**config.mk**
```make
export PLATFORM = asap7
export DESIGN_NAME = rvsteel_button_controller
export DESIGN_NICKNAME = d
export VERILOG_FILES = /design/src/rtl/rvsteel_button_controller.sv
export SDC_FILE = /design/constraint.sdc
export NUM_CORES = 1
export LEC_CHECK = 0
export BUFFER_PORTS_ARGS = -buffer_cell BUFx2_ASAP7_75t_R
export CORE_UTILIZATION = 55
export CORNER = WC
export CTS_BUF_LIST = BUFx8_ASAP7_75t_R BUFx16f_ASAP7_75t_R
export CTS_CLUSTER_DIAMETER = 30
export DETAILED_ROUTE_END_ITERATION = 10
export HOLD_SLACK_MARGIN = 2.0
export MAX_ROUTING_LAYER = M5
export PLACE_DENSITY = 0.74
export SETUP_SLACK_MARGIN = 5.0
export SLEW_MARGIN = 20
export SYNTH_ARGS = -nofsm -noshare
export SYNTH_HDL_FRONTEND = slang
export SYNTH_SLANG_ARGS = --single-unit
```
**constraint.sdc**
```tcl
# times in ps, capacitances in fF
create_clock -name clock -period 680 [get_ports clock]
set_clock_uncertainty 15 [all_clocks]
set_input_delay 170 -clock clock [delete_from_list [all_inputs] [get_ports clock]]
set_output_delay 170 -clock clock [all_outputs]
set_load 5 [all_outputs]
```
**src/rtl/rvsteel_button_controller.sv**
```systemverilog
// Turns raw, bouncy reset/halt push-buttons into clean soc_reset/soc_halt for rvsteel_soc.
// Each button is synchronized and debounced; reset is stretched by a hold-off sequencer.
module rvsteel_button_controller #(
    parameter int DEBOUNCE_CYCLES   = 120000,
    parameter int RESET_HOLD_CYCLES = 16,
    parameter int HALT_TOGGLE_MODE  = 0
) (
    input  logic clock,
    input  logic reset,
    input  logic reset_button,
    input  logic halt_button,
    output logic soc_reset,
    output logic soc_halt
);

    localparam int DW = $clog2(DEBOUNCE_CYCLES + 1);
    localparam int HW = $clog2(RESET_HOLD_CYCLES + 1);
    localparam logic [DW-1:0] DEB_LAST  = DW'(DEBOUNCE_CYCLES - 1);
    localparam logic [HW-1:0] HOLD_LAST = HW'(RESET_HOLD_CYCLES - 1);

    typedef enum logic [1:0] {
        ST_ASSERT,
        ST_HOLD,
        ST_RUN
    } state_t;

    logic          reset_s1, reset_s2, halt_s1, halt_s2;
    logic [DW-1:0] reset_cnt, halt_cnt;
    logic          reset_stable, halt_stable;
    logic          halt_prev, halt_latch;
    state_t        state, next_state;
    logic [HW-1:0] hold_cnt, next_hold_cnt;

    always_ff @(posedge clock) begin
        if (reset) begin
            reset_s1 <= 1'b0;
            reset_s2 <= 1'b0;
            halt_s1  <= 1'b0;
            halt_s2  <= 1'b0;
        end else begin
            reset_s1 <= reset_button;
            reset_s2 <= reset_s1;
            halt_s1  <= halt_button;
            halt_s2  <= halt_s1;
        end
    end

    // Reset button powers up as "pressed" so the SoC is held until the debouncer sees a release.
    always_ff @(posedge clock) begin
        if (reset) begin
            reset_stable <= 1'b1;
            reset_cnt    <= '0;
        end else if (reset_s2 == reset_stable) begin
            reset_cnt <= '0;
        end else if (reset_cnt == DEB_LAST) begin
            reset_stable <= reset_s2;
            reset_cnt    <= '0;
        end else begin
            reset_cnt <= reset_cnt + 1'b1;
        end
    end

    always_ff @(posedge clock) begin
        if (reset) begin
            halt_stable <= 1'b0;
            halt_cnt    <= '0;
        end else if (halt_s2 == halt_stable) begin
            halt_cnt <= '0;
        end else if (halt_cnt == DEB_LAST) begin
            halt_stable <= halt_s2;
            halt_cnt    <= '0;
        end else begin
            halt_cnt <= halt_cnt + 1'b1;
        end
    end

    always_ff @(posedge clock) begin
        if (reset) begin
            state    <= ST_ASSERT;
            hold_cnt <= '0;
        end else begin
            state    <= next_state;
            hold_cnt <= next_hold_cnt;
        end
    end

    always_comb begin
        next_state    = state;
        next_hold_cnt = hold_cnt;
        case (state)
            ST_ASSERT: begin
                if (!reset_stable) begin
                    next_state    = ST_HOLD;
                    next_hold_cnt = '0;
                end
            end
            ST_HOLD: begin
                if (reset_stable) begin
                    next_state    = ST_ASSERT;
                    next_hold_cnt = '0;
                end else if (hold_cnt == HOLD_LAST) begin
                    next_state = ST_RUN;
                end else begin
                    next_hold_cnt = hold_cnt + 1'b1;
                end
            end
            ST_RUN: begin
                if (reset_stable) next_state = ST_ASSERT;
            end
            default: next_state = ST_ASSERT;
        endcase
    end

    assign soc_reset = (state != ST_RUN);

    // Toggle presses landing while the SoC is in reset are dropped, not queued.
    always_ff @(posedge clock) begin
        if (reset) begin
            halt_prev  <= 1'b0;
            halt_latch <= 1'b0;
            soc_halt   <= 1'b0;
        end else begin
            halt_prev <= halt_stable;
            if (soc_reset)
                halt_latch <= 1'b0;
            else if (halt_stable && !halt_prev)
                halt_latch <= ~halt_latch;
            soc_halt <= (HALT_TOGGLE_MODE != 0) ? halt_latch : halt_stable;
        end
    end

endmodule

```
# Word level (Yosys, flattened, before mapping)

Index checks and enable logic that the tools add are counted.

Output and inout bits: 2
Bits of input ports: 4
Logic and storage cells: 45
Bits in registers: 48

Multiplexer cells: 9
Bitwise operators: 2
$add $sub $neg: 3
Eq/ne operators: 12
Reduce and logical (&&, ||, !) cells: 8

Operator list:

| operator                                                               | count |
|---|---|
| 17-bit by 1-bit adder with 17-bit output (second input constant)       | 2 |
| 17-bit equality test (second input constant)                           | 2 |
| 5-bit 2-to-1 mux                                                       | 3 |
| 5-bit case mux with 2 select lines                                     | 1 |
| 2-bit 2-to-1 mux                                                       | 4 |
| 2-bit inequality test (second input constant)                          | 3 |
| 3-bit inequality test (second input constant)                          | 2 |
| 2-bit case mux with 3 select lines                                     | 1 |
| 3-bit AND reduction                                                    | 2 |
| 3-bit OR reduction                                                     | 2 |
| 5-bit by 1-bit adder with 5-bit output (second input constant)         | 1 |
| 5-bit by 4-bit equality test with 1-bit output (second input constant) | 1 |
| 2-bit AND reduction                                                    | 2 |
| 1-bit equality test                                                    | 2 |
| 2-bit by 1-bit equality test with 1-bit output (second input constant) | 1 |
| 2-bit equality test (second input constant)                            | 1 |
| 2-bit logical NOT                                                      | 1 |
| 1-bit NOT                                                              | 2 |
| 2-bit nonzero test                                                     | 1 |

# Longest topological paths before layout

Gate-level depths: netlist (run 1).

Word-level depth: 4
Depth in mapped cells: 7
Mapped depth without buffers: 5

# Worst setup path after synthesis (run 1)

No wires, ideal clock.

Path type: flip-flop to flip-flop
Start point: reg halt_cnt[0]
End point: reg halt_stable
Period minus slack after synthesis: 496.9 ps
Library setup time: 29.5 ps
Stages on the path, launching flop included: 8
Required time: 635.5 ps
Data arrival time: 452.4 ps
Path slack: 183.1 ps
Buffers on the path: 2
Cell sequence: DFFHQNx1 > OR5x1 > BUFx3 > OR5x1 > OR5x1 > BUFx3 > OR3x1 > NAND2x2

Word-level cells in the longest chain between the ends: 2

Ends and longest elaborated chain:

| what                          | line | RTL |
|---|---|---|
| from (decl)                   | 28   | `logic [DW-1:0] reset_cnt, halt_cnt;` |
| from (signal assigned)        | 73   | `halt_cnt <= halt_cnt + 1'b1;` |
| 17-bit equality test          | 69   | `end else if (halt_cnt == DEB_LAST) begin` |
| 2-bit AND reduction (no line) | --   |  |
| to (signal assigned)          | 70   | `halt_stable <= halt_s2;` |
| to (decl)                     | 29   | `logic reset_stable, halt_stable;` |

Every way passes these cells.
A chain may end at the register's enable or synchronous reset.

# Worst setup path after layout (run 1)

Ends and elaborated chain as after synthesis.

==> results.md, run 1 <==
* Crit-path slowest cell: OR5x1
* Postcts setup bufs at 0
* Cell mode on critical path: OR5x1
* Most used DFF post-synth: DFFHQNx1
* Cts repair resizes at 0
* Initial core utilization at 0.579
* P_int at 99.3 µW
* Clock root buffer: BUFx8
* Pre-Repair DR Iteration Count at 2
* Pins Over Slew Limit at 0
* Post-route ant nets at 0
* WHS Endpoint: halt_s2$_SDFF_PP0_
* Crit-path cells: OR5x1 -> OR5x1 -> OR5x1 -> OR3x1 -> NAND2x2
* NetSw at 23.0 µW
* DRT iter0 DRCs at 20
* Area grow syn2layout at 9.30%
* CP endpoint kind: flip-flop
* FF+latch count, synth at 48
* RR Endpoint: halt_stable$_SDFFE_PP0P_
* Util after Layout at 0.633
* Nets at 225
* Slew HR at 0.707
* Most frequent cells in the layout: DFFHQNx1 (48), AND3x1 (29), NAND2x1 (24), INVx1 (18), OR3x1 (17)
* Pleak at 391 nW
* Drt wl/cell at 1.46 µm
* # DRC at 0
* Req. time, crit path at 715 ps
* Worst Hold Class: reg2reg
* Hold Buf Count CTS at 0
* Syn_area_per_cell at 0.137 µm²
* Synth Net Count at 220
* Die area at 87.3 µm²
* Pwr/cell area at 3790 nW/µm²
* Reg2reg start: halt_cnt[0]$_SDFF_PP0_
* Die height at 9.34 µm
* GRT Overall Usage at 0.0774
* Count of input and output buffers at 5
* Die width at 9.34 µm
* H-Tree Depth at 2
* Vias in the first global route at 1657
* WP data arrival at 546 ps
* Ys async rst share at 0
* Critical path type: reg2reg
* Most common cell after layout, fill and taps aside: DFFHQNx1
* Largest stage delay, worst path at 106 ps
* TritonCTS buffer count at 5
* First-pass GRT wire length at 677 µm
* Combinational group share of total power at 0.024
* Fraction of layout cells with a size suffix above 1 at 0.207
* Maximum vdd drop at 1.02 mV
* GPL Wtd Cong at 0.571
* Clock power frac at 0.428
* Status: completed
* Core ar. at 51.2 µm²
* Worst skew pair latency at 70 ps
* Clk pin slew, worst setup/hold paths at 25 ps
* Diodes inserted at 0
* Mapped cell area at 29.6 µm²
* Routed vias at 1749
* Final Hold Viols at 0
* Seq/Total Area, Yosys at 0.472
* RSZ-0062 raised after global routing: false
* Slew at the pin closest to its max-slew limit at 93.9 ps
* Setup TNS at 0 ps
* Max Cap Viol at 0
* R2R cell count at 5
* Max Clock Freq at 1960 MHz
* Syn. warnings at 1
* Hold depth at 1
* Final Cycle Share at 0.751
* Worst Path Max Fanout at 7
* GRT overflow at 0
* CTS tree: done
* Post-Syn Instances at 216
* Clk sink count at 48
* Max Buffers Root-to-Sink at 2
* Largest net degree at the start of global routing at 18
* FF-to-FF setup slack at 170 ps
* Hold path start: halt_s1$_SDFF_PP0_
* Net Sw Frac at 0.188
* I/O pin count at 6
* Final setup fails at 0
* Site Rows at 26
* Post-DP HPWL at 287 µm
* Sequential Power Share at 0.548
* Post-Route WL at 399 µm
* WHS at 58.7 ps
* Netlist cell types at 23
* Vias per Instance at 6.38
* Critical Path Source Type: flip-flop
* Fin crit period at 510 ps
metal layers:
metal / global-route usage / vias to the layer above / wire length, µm
M7: - / - / 0
M6: - / 0 / 0
M5: 0.0137 / 0 / 5
M4: 0.0277 / 7 / 22
M3: 0.119 / 63 / 201
M2: 0.128 / 928 / 169
M1: - / 751 / -
worst max-delay path, delay by kind of cell, from the launching register on:
family | cells | cell delay, ps
DFF | 1 | 105
and+or+nand+nor | 5 | 370
registers in the layout, indices dropped and copies added (netlist names):
register      count
halt_stable       1
reset_stable      1
state             2
hold_cnt          5
halt_s2           1
halt_cnt         17
halt_s1           1
reset_s1          1
reset_s2          1
reset_cnt        17
soc_halt          1
cells in the mapped netlist, types with 2 or more instances:
cell type	count	area share
AND2x2	9	0.027
XOR2x2	9	0.049
INVx1	17	0.025
OR4x1	11	0.038
NOR2x1	4	0.012
OAI21x1	8	0.031
DFFHQNx1	48	0.47
AO21x1	5	0.015
OR3x1	17	0.050
NAND2x1	24	0.071
OR5x1	7	0.028
BUFx2	5	0.012
AOI21x1	3	0.012
BUFx3	2	0.0059
OR2x2	8	0.024
AND3x1	29	0.086
OA211x2	4	0.016
final cells by class:
| type | instances | area, µm² |
|---|---|---|
| fill | 260 | 18.8 |
| tap | 52 | 1.52 |
| multi-input combinational | 144 | 14.4 |
| inverter | 17 | 0.744 |
| clock inverter | 1 | 0.0437 |
| clock buffer | 7 | 1.37 |
| timing repair buffer | 5 | 0.365 |
| sequential | 48 | 14.0 |
metrics by stage:
| stage | setup slack [ps] | cells | cell area [µm²] | total power, mW |
|---|---|---|---|---|
| after floorplan | 183 | 216 | 29.6 | 0.0722 |
| after global placement | 176 | 266 | 31.0 | 0.0725 |
| after detailed placement | 171 | 266 | 31.0 | 0.0725 |
| after CTS | 169 | 274 | 32.4 | 0.123 |
| after global routing | 156 | 274 | 32.4 | 0.125 |
| final | 170 | 274 | 32.4 | 0.123 |
power groups by stage:
stage | Sequential (mW) | Clock [mW] | Combinational (mW)
3_3_place_gp | 0.0695 | 0 | 0.00296
3_5_place_dp | 0.0696 | 0 | 0.00298
6_report | 0.0672 | 0.0525 | 0.00296
2_1_floorplan | 0.0695 | 0 | 0.00274
4_1_cts | 0.0673 | 0.0531 | 0.00299
5_1_grt | 0.0673 | 0.0551 | 0.00311
cell families after synthesis:
group                     share of synthesized area
buffers and inverters                        0.0433
DFF                                           0.472
AOI/OAI and AO/OA                            0.0831
and+or+nand+nor                               0.347
xor gates and xnor gates                     0.0541
worst max-delay path by stage:
| stage | cells after the start | start | slack (ps) | end |
|---|---|---|---|---|
| after global placement | 5 | halt_cnt[0]$_SDFF_PP0_ | 176 | halt_stable$_SDFFE_PP0P_ |
| after detailed placement | 5 | halt_cnt[0]$_SDFF_PP0_ | 171 | halt_stable$_SDFFE_PP0P_ |
| after CTS | 5 | halt_cnt[0]$_SDFF_PP0_ | 169 | halt_stable$_SDFFE_PP0P_ |
| final | 5 | halt_cnt[0]$_SDFF_PP0_ | 170 | halt_stable$_SDFFE_PP0P_ |
| after floorplan | 7 | halt_cnt[0]$_SDFF_PP0_ | 183 | halt_stable$_SDFFE_PP0P_ |
| after global routing | 5 | halt_cnt[0]$_SDFF_PP0_ | 156 | halt_stable$_SDFFE_PP0P_ |
Note: power is estimated with default switching activity, not from simulation.
==> run 2, diff against run 1 <==
==> constraint.sdc (replaced) <==
# times in ps, capacitances in fF
create_clock -name clock -period 506 [get_ports clock]
set_clock_uncertainty 15 [all_clocks]
set_input_delay 126.5 -clock clock [delete_from_list [all_inputs] [get_ports clock]]
set_output_delay 126.5 -clock clock [all_outputs]
set_load 5 [all_outputs]
==> results.md, run 2 (synthesis gave the netlist of run 1 again) <==
* Postcts setup bufs at 0
* Clock root buffer: BUFx8
* Most frequent cells in the layout: DFFHQNx1 (48), AND3x1 (29), NAND2x1 (24), INVx1 (17), OR3x1 (17)
* Final Hold Viols at 0
* Final Cycle Share at 0.925
* WHS at 57.6 ps
* Most common cell after layout, fill and taps aside: DFFHQNx1
* Critical Path Source Type: flip-flop
* Drt wl/cell at 1.44 µm
* Worst Hold Class: reg2reg
* Max Buffers Root-to-Sink at 2
* Final setup margin at 37.7 ps
* Wire length on M2 at 174 µm
* H-Tree Depth at 2
* Status: completed
* Pins Over Slew Limit at 0
* Diodes inserted at 0
* Fill count at 247
* Max Cap Viol at 0
* Routed vias at 1796
* Regs by FF count: halt_cnt (17), reset_cnt (17), hold_cnt (5)
* CP delay by family, top: simple AND/OR/NAND/NOR gates
* Largest net degree at the start of global routing at 18
* WP data arrival at 507 ps
* Count of input and output buffers at 5
* Pwr/cell area at 4630 nW/µm²
* Uppermost layer routed: M5
* Post-Route WL at 401 µm
* RSZ-0062 raised after global routing: false
* Vias in the first global route at 1689
* Post-route ant nets at 0
* Pre-Repair DR Iteration Count at 4
* Fin crit period at 468 ps
* Nets at 231
* Setup TNS at 0 ps
* Die width at 9.34 µm
* Core ar. at 51.2 µm²
* Crit-path slowest cell: DFFHQNx1
* Req. time, crit path at 545 ps
* M4 WL post-DR at 17 µm
* Clk pin slew, worst setup/hold paths at 26 ps
* Largest stage delay, worst path at 94 ps
* CP endpoint kind: flip-flop
* Maximum vdd drop at 1.38 mV
* Fraction of layout cells with a size suffix above 1 at 0.229
* Die height at 9.34 µm
* Slew at the pin closest to its max-slew limit at 98.9 ps
* Util after Layout at 0.634
* TritonCTS buffer count at 5
* GRT overflow at 0
* First-pass GRT wire length at 701 µm
* I/O pin count at 6
* Clk sink count at 48
* DRT iter0 DRCs at 27
* Worst Path Max Fanout at 6
* Crit-path cells: OR5x1 -> BUFx2 -> OR3x1 -> OR4x1 -> XOR2x2 -> AND2x2
* Critical path type: reg2reg
* Die area at 87.3 µm²
* Final setup fails at 0
* Area grow syn2layout at 9.44%
* GPL Wtd Cong at 0.570
* Pre-CTS setup slack at 33.0 ps
* # DRC at 0
* CTS tree: done
* Max Clock Freq at 2140 MHz
* Worst path bufs/invs at 1
* GRT Overall Usage at 0.0793
* Vias per Instance at 6.44
* Hold Buf Count CTS at 0
* M3 wire len at 201 µm
* Pleak at 390 nW
* Slew HR at 0.691
* Initial core utilization at 0.579
* Worst skew pair latency at 69 ps
* Post-DP HPWL at 295 µm
* Cts repair resizes at 0
* Site Rows at 26
* Tot Pwr at 150 µW
==> run 2: cell types whose count changed in the layout (fill, tap and decap cells not counted), sizes merged <==
cell | before | now
BUF | 12 | 16
INV | 18 | 19
==> run 2: path summary, 6_finish.rpt <==
path | start | cells after the start | end | slack, ps
worst max register to register | halt_cnt[2]$_SDFF_PP0_ | 6 | halt_cnt[16]$_SDFF_PP0_ | 38
worst min register to register | halt_s1$_SDFF_PP0_ | 1 | halt_s2$_SDFF_PP0_ | 58
worst min-delay path | halt_s1$_SDFF_PP0_ | 1 | halt_s2$_SDFF_PP0_ | 58
worst max-delay path | halt_cnt[2]$_SDFF_PP0_ | 6 | halt_cnt[16]$_SDFF_PP0_ | 38
==> run 2: stage by stage <==
stage	area (µm²)	std cells
3_5_place_dp	31.4	272
2_1_floorplan	29.6	216
4_1_cts	32.4	279
3_3_place_gp	31.4	272
6_report	32.4	279
5_1_grt	32.4	279
==> run 2: final cells by class <==
type	count	area [µm²]	share of cell area
clock inverters	2	0.146	0.00449
clock buffers	5	0.875	0.0270
well taps	52	1.52	0.0467
flip-flops and latches	48	14.0	0.431
multi-input cells	144	14.4	0.443
inverters	17	0.744	0.0229
repair buffers	11	0.802	0.0247
==> run 2: per-layer routing <==
layer,vias up,track usage
M1,762,-
M2,978,0.133
M3,46,0.123
M4,10,0.0225
M5,0,0.0166
M6,0,-
M7,-,-
==> run 2: where the power goes <==
group          switching, mW  internal [mW]  total (mW)
registers           0.000617         0.0893      0.0901
logic                0.00215        0.00208     0.00448
clock network         0.0281         0.0277      0.0558
total                 0.0309          0.119       0.150
==> run 3, diff against run 2 <==
--- a/config.mk
+++ b/config.mk
@@ -6,12 +6,13 @@
 export NUM_CORES = 1
 export LEC_CHECK = 0
 export BUFFER_PORTS_ARGS = -buffer_cell BUFx2_ASAP7_75t_R
+export CORE_ASPECT_RATIO = 1.5
 export CORE_UTILIZATION = 55
 export CORNER = WC
 export CTS_BUF_LIST = BUFx8_ASAP7_75t_R BUFx16f_ASAP7_75t_R
 export CTS_CLUSTER_DIAMETER = 30
 export DETAILED_ROUTE_END_ITERATION = 10
-export HOLD_SLACK_MARGIN = 2.0
+export HOLD_SLACK_MARGIN = 10.0
 export MAX_ROUTING_LAYER = M5
 export PLACE_DENSITY = 0.74
 export SETUP_SLACK_MARGIN = 5.0
==> results.md, run 3 (synthesis gave the netlist of run 1 again) <==
* Die height at 11.0 µm
* Sequential cell area at 14.0 µm²
* NetSw at 32.2 µW
* WP data arrival at 505 ps
* FF-to-FF setup slack at 39 ps
* I/O pin count at 6
* Routed vias at 1807
* Fin crit period at 467 ps
* TritonCTS buffer count at 5
* Worst Path Max Fanout at 4
* RSZ-0062 raised after global routing: false
* WHS Endpoint: halt_s2$_SDFF_PP0_
* Nets at 232
* Combinational group share of total power at 0.024
* Reg2reg start: halt_cnt[2]$_SDFF_PP0_
* Design area at 33.6 µm²
* Pleak at 407 nW
* Max Clock Freq at 2140 MHz
* Clock root buffer: BUFx8
* Slew at the pin closest to its max-slew limit at 93.3 ps
* Clock power frac at 0.464
* Postcts setup bufs at 0
* Hold path start: halt_s1$_SDFF_PP0_
* Vias in the first global route at 1825
* Area grow syn2layout at 13.3%
* Fill count at 269
* Post-DP HPWL at 327 µm
* Status: completed
* H-Tree Depth at 2
* RR Endpoint: halt_stable$_SDFFE_PP0P_
* Clk sink count at 48
* Setup TNS at 0 ps
* # DRC at 0
* Critical path type: reg2reg
* Drt wl/cell at 1.47 µm
* Clk pin slew, worst setup/hold paths at 28 ps
* Max Buffers Root-to-Sink at 2
* Maximum vdd drop at 1.43 mV
* Hold depth at 1
* Net Sw Frac at 0.183
* Hold Buf Count CTS at 0
* Req. time, crit path at 544 ps
* Site Rows at 33
* Core ar. at 52.9 µm²
* Worst skew pair latency at 70 ps
* Die width at 7.99 µm
* Final Cycle Share at 0.923
* Count of input and output buffers at 5
* P_int at 144 µW
* Final setup margin at 38.8 ps
* Placed Area at 31.9 µm²
* R2R cell count at 5
* Sequential Power Share at 0.512
* CTS tree: done
* Fraction of layout cells with a size suffix above 1 at 0.236
* Pins Over Slew Limit at 0
* Cts repair resizes at 0
* GPL Wtd Cong at 0.538
* WHS at 53.4 ps
* Post-Route WL at 435 µm
* GRT Overall Usage at 0.0865
* Critical Path Source Type: flip-flop
* Pre-Repair DR Iteration Count at 3
* Largest net degree at the start of global routing at 18
* First-pass GRT wire length at 770 µm
* Final Hold Viols at 0
* Initial core utilization at 0.560
* Vias per Instance at 6.13
* Regs by FF count: halt_cnt (17), reset_cnt (17), hold_cnt (5)
* Worst Hold Class: reg2reg
* Most frequent cells in the layout: DFFHQNx1 (48), AND3x1 (29), NAND2x1 (24), INVx1 (17), OR3x1 (17)
* Final setup fails at 0
* Pwr/cell area at 5250 nW/µm²
* Slew HR at 0.708
* CP endpoint kind: flip-flop
* Tot Pwr at 176 µW
* Max Cap Viol at 0
* Pre-CTS setup slack at 35.6 ps
* DRT iter0 DRCs at 20
* Post-route ant nets at 0
* GRT overflow at 0
* Die area at 87.9 µm²
* Diodes inserted at 0
* Multi-input logic area at 14.4 µm²
* Most common cell after layout, fill and taps aside: DFFHQNx1
run 3: changes by cell type in the layout (fill, tap and decap cells not counted):
| cell | before | now |
|---|---|---|
| BUFx2 | 11 | 12 |
| INVx3 | 2 | 0 |
| BUFx8 | 5 | 6 |
| BUFx16f | 0 | 2 |
run 3: cell type report:
cell class	count	area share
flip-flops and latches	48	0.417
well taps	66	0.0573
multi-input cells	144	0.428
repair buffers	12	0.0260
inverters	17	0.0221
clock buffers	8	0.0503
run 3: worst max-delay path by stage:
stage,startpoint,cells past startpoint,to
3_5_place_dp,halt_cnt[2]$_SDFF_PP0_,5,halt_stable$_SDFFE_PP0P_
5_1_grt,halt_cnt[2]$_SDFF_PP0_,5,halt_stable$_SDFFE_PP0P_
2_1_floorplan,halt_cnt[0]$_SDFF_PP0_,7,halt_stable$_SDFFE_PP0P_
6_report,halt_cnt[2]$_SDFF_PP0_,5,halt_stable$_SDFFE_PP0P_
3_3_place_gp,halt_cnt[2]$_SDFF_PP0_,5,halt_stable$_SDFFE_PP0P_
4_1_cts,halt_cnt[2]$_SDFF_PP0_,5,halt_stable$_SDFFE_PP0P_
run 3: critical path, stage by stage (launching register included):
cell and delay [ps]:
DFFHQNx1 94, OR5x1 90, OR5x1 77, OR5x1 94, OR3x1 61, NAND2x2 18
run 3: power groups by stage:
stage | registers [mW] | logic (mW) | clock network [mW]
after floorplan | 0.0934 | 0.00360 | 0
after global placement | 0.0933 | 0.00413 | 0
after detailed placement | 0.0934 | 0.00419 | 0
after CTS | 0.0903 | 0.00421 | 0.0827
after global routing | 0.0902 | 0.00441 | 0.0852
final | 0.0902 | 0.00419 | 0.0818
run 3: routing by layer:
metal / wire, µm / global-route usage / up-vias / part of all wire
M4: 14 / 0.0184 / 8 / 0.032
M1: - / - / 765 / -
M2: 156 / 0.119 / 988 / 0.36
M3: 254 / 0.156 / 46 / 0.58
M7: 0 / - / - / 0
M6: 0 / - / 0 / 0
M5: 9 / 0.0254 / 0 / 0.021
run 3: metrics by stage:
stage                     std cells   util
after floorplan                 216      -
after global placement          287  0.603
after detailed placement        287  0.603
after CTS                       295  0.635
after global routing            295  0.635
final                           295  0.635
